File: src/rtl/axi2mem_tcdm_rd_if.sv
`default_nettype none
// ============================================================================
// Module   : axi2mem_tcdm_rd_if
// Purpose  : Read-side TCDM interface of the axi2mem bridge. Queues paired
//            32-bit word read commands per lane, issues them to two TCDM
//            master ports under response-buffer credit, and re-packs the
//            returned words into 64-bit beats carrying id/last.
// Ports    : clk_i/rst_i          clock, synchronous active-high reset
//            trans_*              per-lane command input (req/gnt handshake)
//            tcdm_*               two 32-bit TCDM master ports (read only)
//            data_*               64-bit beat output (gnt = available, req = pop)
// Revision : 1.0 - initial release
// ============================================================================
module axi2mem_tcdm_rd_if #(
    parameter int unsigned CMD_DEPTH  = 2,
    parameter int unsigned RESP_DEPTH = 4,
    parameter int unsigned ID_WIDTH   = 6
) (
    input  logic                     clk_i,
    input  logic                     rst_i,
    input  logic [1:0]               trans_req_i,
    input  logic [1:0][31:0]         trans_add_i,
    input  logic [1:0][3:0]          trans_be_i,
    input  logic [1:0][ID_WIDTH-1:0] trans_id_i,
    input  logic [1:0]               trans_last_i,
    output logic [1:0]               trans_gnt_o,
    output logic [1:0]               tcdm_req_o,
    output logic [1:0][31:0]         tcdm_add_o,
    output logic [1:0]               tcdm_wen_o,
    output logic [1:0][3:0]          tcdm_be_o,
    output logic [1:0][31:0]         tcdm_wdata_o,
    input  logic [1:0]               tcdm_gnt_i,
    input  logic [1:0]               tcdm_r_valid_i,
    input  logic [1:0][31:0]         tcdm_r_rdata_i,
    output logic [63:0]              data_dat_o,
    output logic [ID_WIDTH-1:0]      data_id_o,
    output logic                     data_last_o,
    output logic                     data_gnt_o,
    input  logic                     data_req_i
);

    localparam int unsigned CAW   = $clog2(CMD_DEPTH);
    localparam int unsigned RAW   = $clog2(RESP_DEPTH);
    localparam int unsigned CMD_W = 32 + 4 + ID_WIDTH + 1;   // {add, be, id, last}
    localparam int unsigned RSP_W = 32 + ID_WIDTH + 1;       // {data, id, last}

    logic [1:0][31:0]         head_data;
    logic [1:0][ID_WIDTH-1:0] head_id;
    logic [1:0]               head_last;
    logic [1:0]               resp_nonempty;
    logic                     data_pop;
    logic                     w_unused;

    assign tcdm_wen_o   = 2'b11;
    assign tcdm_wdata_o = '0;

    assign data_gnt_o  = &resp_nonempty;
    assign data_pop    = data_req_i && data_gnt_o;
    assign data_dat_o  = {head_data[1], head_data[0]};
    assign data_id_o   = head_id[0];
    assign data_last_o = head_last[0];

    // Lane 1 carries its own tag copy; only lane 0's is presented.
    assign w_unused = ^{head_id[1], head_last[1]};

    for (genvar k = 0; k < 2; k++) begin : g_lane
        // Command FIFO
        logic [CMD_W-1:0] cmd_mem_q [CMD_DEPTH];
        logic [CAW-1:0]   cmd_wptr_q, cmd_rptr_q;
        logic [CAW:0]     cmd_cnt_q;
        logic [CMD_W-1:0] cmd_head;
        logic             cmd_push, cmd_pop;

        // Response FIFO
        logic [RSP_W-1:0] rsp_mem_q [RESP_DEPTH];
        logic [RAW-1:0]   rsp_wptr_q, rsp_rptr_q;
        logic [RAW:0]     rsp_cnt_q;
        logic [RSP_W-1:0] rsp_head;
        logic             rsp_push;

        // Outstanding request tracking
        logic [RAW+1:0]      used;
        logic                inflight_q, inflight_d;
        logic [ID_WIDTH-1:0] tag_id_q;
        logic                tag_last_q;

        assign trans_gnt_o[k] = (cmd_cnt_q != (CAW+1)'(CMD_DEPTH));
        assign cmd_push       = trans_req_i[k] && trans_gnt_o[k];
        assign cmd_head       = cmd_mem_q[cmd_rptr_q];

        // Credit: buffered responses plus the one possibly in flight must
        // leave room, so a response landing with a new grant never overflows.
        assign used           = {1'b0, rsp_cnt_q} + (RAW+2)'(inflight_q);
        assign tcdm_req_o[k]  = (cmd_cnt_q != '0) && (used < (RAW+2)'(RESP_DEPTH));
        assign cmd_pop        = tcdm_req_o[k] && tcdm_gnt_i[k];
        assign tcdm_add_o[k]  = cmd_head[CMD_W-1 -: 32];
        assign tcdm_be_o[k]   = cmd_head[ID_WIDTH+1 +: 4];

        // Fixed one-cycle latency: the tag register always matches the
        // response arriving this cycle, and a new grant may refill it.
        assign rsp_push   = tcdm_r_valid_i[k] && inflight_q;
        assign inflight_d = cmd_pop || (inflight_q && !tcdm_r_valid_i[k]);

        assign rsp_head         = rsp_mem_q[rsp_rptr_q];
        assign resp_nonempty[k] = (rsp_cnt_q != '0);
        assign head_data[k]     = rsp_head[RSP_W-1 -: 32];
        assign head_id[k]       = rsp_head[1 +: ID_WIDTH];
        assign head_last[k]     = rsp_head[0];

        always_ff @(posedge clk_i) begin
            if (rst_i) begin
                cmd_wptr_q <= '0;
                cmd_rptr_q <= '0;
                cmd_cnt_q  <= '0;
                rsp_wptr_q <= '0;
                rsp_rptr_q <= '0;
                rsp_cnt_q  <= '0;
                inflight_q <= 1'b0;
                tag_id_q   <= '0;
                tag_last_q <= 1'b0;
            end else begin
                if (cmd_push) cmd_wptr_q <= cmd_wptr_q + CAW'(1);
                if (cmd_pop)  cmd_rptr_q <= cmd_rptr_q + CAW'(1);
                cmd_cnt_q <= cmd_cnt_q + (CAW+1)'(cmd_push) - (CAW+1)'(cmd_pop);

                if (rsp_push) rsp_wptr_q <= rsp_wptr_q + RAW'(1);
                if (data_pop) rsp_rptr_q <= rsp_rptr_q + RAW'(1);
                rsp_cnt_q <= rsp_cnt_q + (RAW+1)'(rsp_push) - (RAW+1)'(data_pop);

                inflight_q <= inflight_d;
                if (cmd_pop) begin
                    tag_id_q   <= cmd_head[1 +: ID_WIDTH];
                    tag_last_q <= cmd_head[0];
                end
            end
        end

        // Storage arrays need no reset: occupancy is governed by the counters.
        always_ff @(posedge clk_i) begin
            if (cmd_push) begin
                cmd_mem_q[cmd_wptr_q] <= {trans_add_i[k], trans_be_i[k],
                                          trans_id_i[k], trans_last_i[k]};
            end
            if (rsp_push) begin
                rsp_mem_q[rsp_wptr_q] <= {tcdm_r_rdata_i[k], tag_id_q, tag_last_q};
            end
        end
    end

endmodule
`default_nettype wire

File: config.mk
export PLATFORM = asap7
export DESIGN_NAME = axi2mem_tcdm_rd_if
export DESIGN_NICKNAME = d
export VERILOG_FILES = /design/src/rtl/axi2mem_tcdm_rd_if.sv
export SDC_FILE = /design/constraint.sdc
export NUM_CORES = 1
export LEC_CHECK = 0
export BUFFER_PORTS_ARGS = -buffer_cell BUFx2_ASAP7_75t_R
export CAP_MARGIN = 20
export CORE_MARGIN = 1
export CORE_UTILIZATION = 35
export CORNER = TC
export DETAILED_ROUTE_END_ITERATION = 6
export RECOVER_POWER = 100
export SETUP_SLACK_MARGIN = 2.0
export SLEW_MARGIN = 15
export SYNTH_ARGS = -nofsm -noshare
export SYNTH_HDL_FRONTEND = slang
export SYNTH_SLANG_ARGS = --single-unit
File: constraint.sdc
# times in ps, capacitances in fF
create_clock -name clk_i -period 410 [get_ports clk_i]
set_input_delay 82 -clock clk_i [delete_from_list [all_inputs] [get_ports clk_i]]
set_output_delay 82 -clock clk_i [all_outputs]
set_load 1 [all_outputs]
After elaboration in Yosys (flattened, before gate mapping)
Memory sizes are Yosys's and may differ from the RTL's. A register that Yosys moved wholly into a read port is not among the register bits.
Index checks and enable logic that the tools add are counted.
{ "word_totals": {"regBits": 38, "ramBits": 484, "inputBits": 159, "out_inout_bits": 214, "word_cells": 80, "n_memories": 4} }
{ "classes": {"addsub": 18, "magnitude_cmp": 2, "eq_ne": 2, "mux": 16, "reduce_logical": 20} }
{ "mem_list": {"columns": ["memory", "depth", "word_bits", "rd", "rd_clocked_by_memory_dff", "wr", "line_no", "rtl"], "rows": [
  ["g_lane[0].rsp_mem_q", 4, 39, 1, 1, 1, "75", "logic [RSP_W-1:0] rsp_mem_q [RESP_DEPTH];"],
  ["g_lane[1].rsp_mem_q", 4, 39, 1, 1, 1, "75", null],
  ["g_lane[0].cmd_mem_q", 2, 43, 1, 1, 1, "68", "logic [CMD_W-1:0] cmd_mem_q [CMD_DEPTH];"],
  ["g_lane[1].cmd_mem_q", 2, 43, 1, 1, 1, "68", null]
]} }
{ "ops": {"columns": ["cell", "count"], "rows": [
  ["$mux 1", 12],
  ["$logic_and 1x1->1", 11],
  ["$add 2x1->2 const B", 4],
  ["$add 3x1->4", 2],
  ["$lt 4x3->1 const B", 2],
  ["$mux 2", 4],
  ["$add 3x1->3", 2],
  ["$reduce_bool 3->1", 2],
  ["$sub 3x1->3", 2],
  ["$add 1x1->1 const B", 4],
  ["$add 2x1->2", 2],
  ["$ne 2x2->1 const B", 2],
  ["$reduce_bool 2->1", 2],
  ["$sub 2x1->2", 2],
  ["$logic_not 1->1", 2],
  ["$logic_or 1x1->1", 2],
  ["$reduce_and 2->1", 1]
]} }

Longest topological paths before layout
Gate-level depths: netlist of the first run.
{ "logic_depth": {"depth_word": 6, "mapped_depth": 8} }

Worst setup path before layout of the first run
Ideal clock, no wire load.
{ "synth_timing": {"path_type": "register to register", "startpoint": "register g_lane[0].rsp_cnt_q[1]", "endpoint": "register g_lane[0].rsp_cnt_q[2]", "setup_ps": 17.3, "arrival_ps": 309.8, "t_required_ps": 392.7, "path_slack_ps": 82.9, "stages_incl_launch_ff": 9, "synth_period_minus_slack_ps": 327.1, "cell_sequence": "DFFHQNx1 -> AO33x2 -> BUFx6f -> OA211x2 -> OA21x2 -> FAx1 -> XNOR2x2 -> XNOR2x2 -> AND2x2"} }
{ "synth_between": {"elab_chain_cells": 4, "elab_cells_between_ends": 5, "cone_classes": "2 x add/sub; 3 x reduce/logical"} }
{ "synth_lines": {"columns": ["item", "line_no", "rtl"], "rows": [
  ["from (decl)", "77", "logic [RAW:0] rsp_cnt_q;"],
  ["from (signal assigned)", "128", "rsp_cnt_q <= rsp_cnt_q + (RAW+1)'(rsp_push) - (RAW+1)'(data_pop);"],
  ["parallel branches: the longest is 3 deep, another holds $add 3x1->3", null, null],
  ["$sub 3x1->3 *", "128", null]
]} }
Mark *: on every way between the ends.
A chain may end at the register's enable or synchronous reset.

==> flow_summary.json, run 1 <==
{
  "status": "finished with violations",
  "violations": "max-slew violations, negative setup slack",
  "postSynthAreaPerCell_sq_um": 0.1258,
  "drt-initial-drc-count": 324,
  "cts_tree": "done",
  "cts.sinks": 479,
  "fin_skew_ps": 9.839,
  "m4_usage_pct": 2.355,
  "final_max_slew_viol_count": 130,
  "clk_pin_slew_ps": 16,
  "worst-path-max-fanout": 39,
  "setup_viol": 24,
  "dieArea_sq_um": 1012,
  "grt_pass1_wl_um": 9922,
  "yosysWarnings": 1,
  "layout-drive-gt1-share_pct": 30.86,
  "ant_nets": 0,
  "synth-seq-cells": 479,
  "worst_slack_ps": -18.76,
  "busiest_layer": "M2",
  "slowest_stage": "OA211x2",
  "synth_top_cell_by_area": "DFFHQNx1",
  "core_sq_um": 883.7,
  "dp_hpwl_um": 4085,
  "maxSlewHeadroom_pct": -22.89,
  "grt_usage_pct": 7.373,
  "root_buffer": "BUFx8",
  "grt_pass1_vias": 20078,
  "crit_path_cell_trace": "INVx1 -> BUFx4f -> OA211x2 -> AO21x1 -> BUFx3",
  "synth_area_leaders": "DFFHQNx1, AO21x1, NOR2x1",
  "grt_max_degree": 87,
  "syn_inst": 2473,
  "via_count": 20739,
  "p_per_area_nw_per_um2": 13460,
  "routed_wl_um": 6436,
  "cts_made_buffers": 28,
  "pin_count": 373,
  "portBuffers": 299,
  "grt-ovfl-total": 0,
  "antenna_cells": 0,
  "ys_types": 31,
  "layout_commonest_cell": "AO21x1",
  "start_util_pct": 35.20,
  "final_cell_mix": "AO21x1, DFFHQNx1, NOR2x1",
  "min_period_ps": 428.8,
  "gp_congestion": 0.5356,
  "worst_path_largest_cell_delay_ps": 71,
  "dr.pass1.iters": 4,
  "htree_levels": 1,
  "wl_per_cell_um": 2.082,
  "finalCritPeriodShare_pct": 104.6,
  "area_delta_synth_final_pct": 14.34,
  "tns_ps": -304.0,
  "power_mw": 4.786,
  "use_m3_pct": 14.50,
  "die_x_um": 31.81,
  "worstSetupEndpointType": "primary output",
  "route.detailed.drc": 0,
  "ir_worst_vdd_uv": 4049,
  "crit_type": "flop to primary output",
  "routed_via_density": 6.707,
  "seq_area_frac_synth_pct": 44.91,
  "max_freq_mhz": 2332,
  "placementRows": 110,
  "use_m2_pct": 17.21,
  "die_y_um": 31.81,
  "start_kind": "flop",
  "num-nets-final": 2957,
  "rsz0062_at_grt": "yes",
  "cap_viol_max_count": 0,
  "synth_top_area_share_pct": 44.91,
  "critPathArrivalTime_ps": 347,
  "worstPathRequired_ps": 328,
  "holdCritPathClass": "input port to flop",
  "max_slew.worst_pin.slew_ps": 393.2,
  "clockBufferDepth": 3,
  "p_leak_nw": 327.7,
  "syn-cell-area_sq_um": 311.0,
  "finalHoldViolCount": 0,
  "clkLatencyLatePin_ps": 100
}
==> metrics by stage <==
stage                     utilization [%]  hold WS (ps)  std cells  instance area, sq um  setup slack [ps]
after detailed placement            37.01         64.75       2883                 327.0             68.80
after CTS                           39.99        0.3345       3078                 353.3            -4.598
final                               40.24         7.967       3092                 355.6            -18.76
after floorplan                         -         63.64       2537                 313.8             82.89
after global placement              37.01         64.86       2883                 327.0             71.67
after global routing                40.24        0.4290       3092                 355.6            -31.41
==> final timing paths <==
| kind | start | endpoint | slack, ps | depth (start not counted) |
|---|---|---|---|---|
| hold / removal | tcdm_r_rdata_i[3] | g_lane[0].rsp_mem_q[2][10]$_DFFE_PP_ | 8 | 2 |
| setup reg to reg | g_lane[0].inflight_q$_SDFF_PP0_ | g_lane[0].rsp_mem_q[2][1]$_DFFE_PP_ | 19 | 4 |
| hold reg to reg | g_lane[0].rsp_mem_q[3][35]$_DFFE_PP_ | g_lane[0].rsp_mem_q[3][35]$_DFFE_PP_ | 65 | 2 |
| setup / recovery | flop | data_id_o[4] | -19 | 5 |
==> per-layer routing <==
layer	share of wire (%)	wire (um)	vias to the layer above
M7	0	0	-
M6	0.14	9	0
M5	4.2	273	2
M4	9.4	608	227
M3	45	2917	944
M2	41	2627	11129
M1	-	-	8437
==> power breakdown <==
group,leakage [nW],internal [mW],switching [mW],total [mW]
registers,107,1.96,0.247,2.20
clock network,19.9,0.655,0.486,1.14
logic,201,0.862,0.580,1.44
total,328,3.47,1.31,4.79
==> synthesized netlist by cell type <==
| master | number |
|---|---|
| AND2x2 | 82 |
| AND3x1 | 11 |
| AND4x1 | 9 |
| AO211x2 | 1 |
| AO21x1 | 518 |
| AO33x2 | 1 |
| AOI211x1 | 9 |
| AOI21x1 | 41 |
| BUFx2 | 199 |
| BUFx3 | 40 |
| BUFx4f | 13 |
| BUFx6f | 18 |
| DFFHQNx1 | 479 |
| FAx1 | 2 |
| INVx1 | 214 |
| INVx2 | 3 |
| NAND2x1 | 182 |
| NAND3x1 | 1 |
| NOR2x1 | 416 |
| OA211x2 | 84 |
| OA21x2 | 114 |
| OA31x2 | 1 |
| OAI21x1 | 5 |
| OR2x2 | 8 |
| OR3x1 | 6 |
| OR4x1 | 1 |
| OR5x1 | 1 |
| TIEHIx1 | 1 |
| TIELOx1 | 1 |
| XNOR2x2 | 10 |
| XOR2x2 | 2 |
==> registers in the layout (all words and copies together) (netlist names), named ones only <==
name and cells:
g_lane.cmd_cnt_q 4, g_lane.cmd_mem_q 158, g_lane.cmd_rptr_q 2, g_lane.cmd_wptr_q 2, g_lane.inflight_q 2, g_lane.rsp_cnt_q 6, g_lane.rsp_mem_q 284, g_lane.rsp_rptr_q 4
g_lane.rsp_wptr_q 4, g_lane.tag_id_q 6, g_lane.tag_last_q 1
==> cell families after synthesis <==
group / synth area share (%)
other: 0.02813
AO/OA/AOI/OAI: 23.88
XOR/XNOR: 0.6188
buffers and inverters: 10.19
AND/OR/NAND/NOR: 20.25
flip-flops: 44.91
adder cells (fa/ha/maj): 0.1313
==> repair_timing <==
item	in CTS	in global routing
resized for setup	56	69
setup buffers	7	2
hold buffers	129	4
pin swaps	1	2
gates cloned	9	9
hold endpoints to repair	286	6
setup endpoints to repair	68	69
==> cell type report <==
type | count | area [sq um]
tie | 66 | 2.887
tap | 276 | 8.048
clock inverter | 1 | 0.1021
timing repair buffer | 499 | 42.25
multi-input combinational | 1505 | 140.3
fill | 4222 | 528.1
inverter | 217 | 9.521
sequential | 479 | 139.7
clock buffer | 49 | 12.79
==> worst max-delay path, delay by kind of cell, from the launching register on <==
kind | cells | cell delay, ps
flip-flops | 1 | 55
AO/OA/AOI/OAI | 2 | 98
buffers and inverters | 3 | 60
Power figures use the tool's default switching activity.
==> inputs of run 2 (changes only) <==
--- a/config.mk
+++ b/config.mk
@@ -11,6 +11,7 @@
 export CORE_UTILIZATION = 35
 export CORNER = TC
 export DETAILED_ROUTE_END_ITERATION = 6
+export PLACE_DENSITY_LB_ADDON = 0.25
 export RECOVER_POWER = 100
 export SETUP_SLACK_MARGIN = 2.0
 export SLEW_MARGIN = 15
==> run 2 against run 1 <==
- the run still ends with max-slew violations, negative setup slack unresolved
- critical path depth increased by 1
- maximum frequency increased by 4.0%
- cell count about the same
- non-clock buffer count increased by 2
- hold slack got worse by 0.80 ps
- via count decreased by 0.40%
- routed wire length increased by 0.23%
- power decreased by 1.6%
- sequential share of layout area increased by 0.12 points
- die area unchanged
- clock skew decreased by 0.84 ps
- sequential power about the same
- critical path type unchanged
- critical endpoint is now data_dat_o[37]
- largest cell class unchanged
==> flow_summary.json, run 2 (same netlist as run 1, synthesis figures left out) <==
{
  "hold_ws_ps": 7.167,
  "num-nets-final": 2959,
  "grt_usage_pct": 7.434,
  "grt_pass1_wl_um": 9935,
  "status": "finished with violations",
  "slowest_stage": "DFFHQNx3",
  "ir_worst_vdd_uv": 4041,
  "layout_commonest_cell": "AO21x1",
  "die_x_um": 31.81,
  "grt_pass1_vias": 19839,
  "portBuffers": 299,
  "placementRows": 110,
  "gp_congestion": 0.5373,
  "wl_per_cell_um": 2.087,
  "start_kind": "flop",
  "worstSetupEndpointType": "primary output",
  "crit_path_cell_trace": "BUFx6f -> BUFx12f -> NAND2x1 -> OA211x2 -> AO21x1 -> BUFx3",
  "crit_type": "flop to primary output",
  "p_int_mw": 3.396,
  "setup_viol": 1,
  "worstPathRequired_ps": 328,
  "pin_count": 373,
  "swShare_pct": 27.85,
  "clockBufferDepth": 3,
  "largest_register": "g_lane.rsp_mem_q",
  "grt-ovfl-total": 0,
  "dpl_cell_area_sq_um": 327.4,
  "layout-drive-gt1-share_pct": 30.69,
  "reg.largest.list": "g_lane.rsp_mem_q x284, g_lane.cmd_mem_q x158",
  "violations": "max-slew violations, negative setup slack",
  "fin_skew_ps": 8.994,
  "switchingPower_mw": 1.311,
  "dieArea_sq_um": 1012,
  "core_sq_um": 883.7,
  "critPathArrivalTime_ps": 330,
  "final_max_slew_viol_count": 131,
  "max_slew.worst_pin.slew_ps": 338.7,
  "p_leak_nw": 326.1,
  "holdCritPathClass": "input port to flop",
  "dp_hpwl_um": 4151,
  "clkLatencyLatePin_ps": 100,
  "root_buffer": "BUFx8",
  "rsz0062_at_grt": "yes",
  "drt-initial-drc-count": 408,
  "clk_pin_slew_ps": 16,
  "stdcell_area_sq_um": 354.5,
  "worst_slack_ps": -2.449,
  "final_cells": 3091,
  "p_clk_share_pct": 22.4,
  "antenna_cells": 0,
  "worst_path_largest_cell_delay_ps": 80,
  "area_delta_synth_final_pct": 13.98,
  "route.detailed.drc": 0,
  "final_cell_mix": "AO21x1, DFFHQNx1, NOR2x1",
  "place_inst": 2891,
  "finalHoldViolCount": 0,
  "cts_made_buffers": 28,
  "min_period_ps": 412.4,
  "seq_power_share_pct": 46.8,
  "max_freq_mhz": 2425,
  "routed_wl_um": 6451,
  "utilization_pct": 40.12,
  "die_y_um": 31.81,
  "p_per_area_nw_per_um2": 13280,
  "htree_levels": 1,
  "finalCritPeriodShare_pct": 100.6,
  "cap_viol_max_count": 0,
  "dr.pass1.iters": 4,
  "cts.sinks": 479,
  "routed_via_density": 6.683,
  "largest_reg_flops": 284,
  "ant_nets": 0,
  "comb_power_share_pct": 30.8,
  "start_util_pct": 35.20,
  "via_count": 20657,
  "cts_tree": "done",
  "grt_max_degree": 65,
  "worst-path-max-fanout": 5,
  "maxSlewHeadroom_pct": -5.838
}
run 2: changes by cell type in the layout (fill, tap and decap cells not counted), moves of 2 or more:
cell	previous run	this run
BUFx16f	29	27
NAND2x1	170	173
BUFx10	10	2
BUFx3	64	77
BUFx12f	16	21
BUFx24	4	2
INVx3	0	2
BUFx2	407	398
NAND2x2	12	9
run 2: timing repair:
item	CTS	global route
gates resized for setup	85	49
setup buffers	9	6
hold buffers	118	9
endpoints found under the hold margin	264	24
endpoints found under the setup margin	92	113
pin swaps	3	6
gates cloned	7	4
run 2: per-layer routing:
layer	track usage, %	routed length [um]
M7	0	0
M6	0	0
M5	2.238	318
M4	2.103	550
M3	14.82	2989
M2	17.18	2592
run 2: cell type report:
cell class | instances | area, sq um
fillers | 4295 | 529.2
multi-input cells | 1505 | 140.1
flip-flops and latches | 479 | 139.7
repair buffers | 501 | 42.53
clock buffers | 45 | 11.28
inverters | 217 | 9.535
well taps | 276 | 8.048
tie cells | 66 | 2.887
clock inverters | 2 | 0.3937
run 2: final timing paths:
path         slack, ps                                 from  depth (start not counted)                                   end
max reg2reg         27      g_lane[1].inflight_q$_SDFF_PP0_                          5  g_lane[1].rsp_mem_q[0][17]$_DFFE_PP_
max                 -2                                 flop                          6                        data_dat_o[37]
min                  7                   tcdm_r_rdata_i[41]                          2  g_lane[1].rsp_mem_q[0][16]$_DFFE_PP_
min reg2reg         65  g_lane[0].cmd_mem_q[1][0]$_DFFE_PP_                          2   g_lane[0].cmd_mem_q[1][0]$_DFFE_PP_
run 2: stage by stage:
step	total power, mW	worst slack (ps)	TNS (ps)
global placement	3.625	61.76	0
floorplan	3.337	82.89	0
detailed placement	3.646	58.96	0
global route	4.873	-13.72	-600.1
CTS	4.733	-7.555	-134.2
finish	4.707	-2.449	-2.449
run 2: worst max-delay path, delay by kind of cell (launching register included):
family / cells / cell delay [ps]
and+or+nand+nor: 1 / 8
DFF: 1 / 80
buffers and inverters: 3 / 76
AOI/OAI and AO/OA: 2 / 64
run 2: power by group through the flow:
| stage | registers (mW) | clock network (mW) | logic, mW |
|---|---|---|---|
| 2_1_floorplan | 2.22 | 0 | 1.11 |
| 3_3_place_gp | 2.25 | 0 | 1.38 |
| 3_5_place_dp | 2.25 | 0 | 1.39 |
| 4_1_cts | 2.21 | 1.08 | 1.45 |
| 5_1_grt | 2.22 | 1.12 | 1.53 |
| 6_report | 2.20 | 1.05 | 1.45 |
==> inputs of run 3 (changes only) <==
--- a/config.mk
+++ b/config.mk
@@ -5,7 +5,7 @@
 export SDC_FILE = /design/constraint.sdc
 export NUM_CORES = 1
 export LEC_CHECK = 0
-export BUFFER_PORTS_ARGS = -buffer_cell BUFx2_ASAP7_75t_R
+export BUFFER_PORTS_ARGS = -buffer_cell BUFx4_ASAP7_75t_R
 export CAP_MARGIN = 20
 export CORE_MARGIN = 1
 export CORE_UTILIZATION = 35
==> run 3 against run 2 <==
- the run still ends with max-slew violations, negative setup slack unresolved
- sequential share of layout area shrank 0.062 points
- via count shrank 2.1%
- final area grew 0.17%
- flip-flop and latch count is the same
- clock power is essentially flat
- global-route usage grew 0.18 points
- clock-buffer cell count shrank 1
- clock skew grew 0.93 ps
- maximum frequency shrank 0.78%
- sequential power is essentially flat
- power grew 2.5%
- non-clock buffer count shrank 136
- largest cell class unchanged
- highest routed layer unchanged
==> flow_summary.json, run 3 (same netlist as run 1, synthesis figures left out) <==
{
  "num-nets-final": 2823,
  "hold_ws_ps": 9.369,
  "core_sq_um": 883.7,
  "fin_skew_ps": 9.920,
  "layout-drive-gt1-share_pct": 27.73,
  "holdCritPathClass": "input port to flop",
  "routed_via_density": 6.837,
  "critPathArrivalTime_ps": 334,
  "dp_hpwl_um": 4044,
  "largest_register": "g_lane.rsp_mem_q",
  "ant_nets": 0,
  "dr.pass1.iters": 3,
  "violations": "max-slew violations, negative setup slack",
  "reg2reg_to": "g_lane[0].rsp_mem_q[0][11]$_DFFE_PP_",
  "max_slew.worst_pin.slew_ps": 382.9,
  "cts_tree": "done",
  "hold_path_depth": 2,
  "pin_count": 373,
  "grt_max_degree": 85,
  "die_x_um": 31.81,
  "via_count": 20231,
  "finalHoldViolCount": 0,
  "grt-ovfl-total": 0,
  "setup_viol": 32,
  "placementRows": 110,
  "max_freq_mhz": 2406,
  "start_util_pct": 35.20,
  "routed_wl_um": 6672,
  "clk_pin_slew_ps": 17,
  "drt-initial-drc-count": 354,
  "worstSetupEndpointType": "primary output",
  "place_inst": 2878,
  "wl_m4_um": 579,
  "route.detailed.drc": 0,
  "clockBufferDepth": 3,
  "power_mw": 4.824,
  "hold_path_end": "g_lane[0].cmd_mem_q[0][41]$_DFFE_PP_",
  "utilization_pct": 40.19,
  "ir_worst_vdd_uv": 4501,
  "antenna_cells": 0,
  "reg.largest.list": "g_lane.rsp_mem_q x284, g_lane.cmd_mem_q x158",
  "htree_levels": 1,
  "worst_slack_ps": -5.694,
  "portBuffers": 299,
  "stdcell_area_sq_um": 355.1,
  "min_period_ps": 415.7,
  "reg2reg_from": "g_lane[0].inflight_q$_SDFF_PP0_",
  "wl_m3_um": 3069,
  "status": "finished with violations",
  "cts.sinks": 479,
  "p_leak_nw": 336.2,
  "final_cell_mix": "AO21x1, DFFHQNx1, NOR2x1",
  "p_per_area_nw_per_um2": 13580,
  "wl_per_cell_um": 2.255,
  "die_y_um": 31.81,
  "grt_pass1_vias": 19534,
  "maxSlewHeadroom_pct": -19.64,
  "finalCritPeriodShare_pct": 101.4,
  "worstPathRequired_ps": 328,
  "crit_type": "flop to primary output",
  "final_cells": 2959,
  "area_delta_synth_final_pct": 14.18,
  "r2r_cells": 5,
  "ff2ff_setup_slack_ps": 2,
  "rsz0062_at_grt": "yes",
  "cts_made_buffers": 28,
  "largest_reg_flops": 284,
  "dieArea_sq_um": 1012,
  "final_max_slew_viol_count": 384,
  "cap_viol_max_count": 0,
  "hp-start": "trans_add_i[30]",
  "m2_length_um": 2698,
  "start_kind": "flop",
  "grt_usage_pct": 7.610,
  "root_buffer": "BUFx8",
  "clkLatencyLatePin_ps": 101,
  "worst-path-max-fanout": 13,
  "layout_commonest_cell": "AO21x1",
  "dpl_cell_area_sq_um": 334.7,
  "gp_congestion": 0.5265,
  "grt_pass1_wl_um": 10060
}
==> run 3: layout make-up <==
cell class,count,area (sq um)
Fill cell,4189,528.6
Multi-Input combinational cell,1505,140.7
Clock inverter,7,0.6415
Tap cell,276,8.048
Clock buffer,44,11.34
Inverter,217,9.535
Sequential cell,479,139.7
Timing Repair Buffer,365,42.22
Tie cell,66,2.887
==> run 3: worst max path at each step <==
stage	end	from	cells past startpoint
2_1_floorplan	g_lane[0].rsp_cnt_q[2]$_SDFF_PP0_	g_lane[0].rsp_cnt_q[1]$_SDFF_PP0_	8
3_3_place_gp	g_lane[0].rsp_cnt_q[2]$_SDFF_PP0_	data_req_i	8
3_5_place_dp	g_lane[1].rsp_cnt_q[2]$_SDFF_PP0_	data_req_i	8
4_1_cts	data_id_o[0]	flop	6
5_1_grt	data_dat_o[1]	flop	6
6_report	data_dat_o[1]	flop	5
==> run 3: through the flow <==
| step | setup TNS, ps | worst slack, ps |
|---|---|---|
| floorplan | 0 | 82.89 |
| global placement | 0 | 68.29 |
| detailed placement | 0 | 66.52 |
| CTS | -241.9 | -10.64 |
| global route | -1117 | -20.40 |
| finish | -74.41 | -5.694 |
==> run 3: critical path, stage by stage, from the launching register on <==
cell and delay [ps]:
DFFHQNx3 83, BUFx12f 29, BUFx10 30, OA211x2 33, AO21x1 25, BUFx4 28
==> run 3: power breakdown <==
part           internal, mW  total [mW]  switching (mW)
logic                 0.958        1.54           0.583
registers              1.96        2.20           0.248
clock network         0.585        1.08           0.495
==> run 3: per-layer routing <==
| metal | share of wire [%] | vias to the layer above | global-route usage, % |
|---|---|---|---|
| M1 | - | 8170 | - |
| M2 | 40 | 10906 | 17.36 |
| M3 | 46 | 910 | 15.32 |
| M4 | 8.7 | 245 | 2.370 |
| M5 | 4.9 | 0 | 2.119 |
| M6 | 0 | 0 | 0 |
| M7 | 0 | - | 0 |
==> run 3: repair_timing <==
action / 4_1_cts / 5_1_grt
hold buffers: 0 / 2
gates cloned: 16 / 8
gates resized for setup: 68 / 55
pin swaps: 15 / 6
setup endpoints to repair: 69 / 80
endpoints found under the hold margin: 0 / 2
setup buffers: 4 / 0
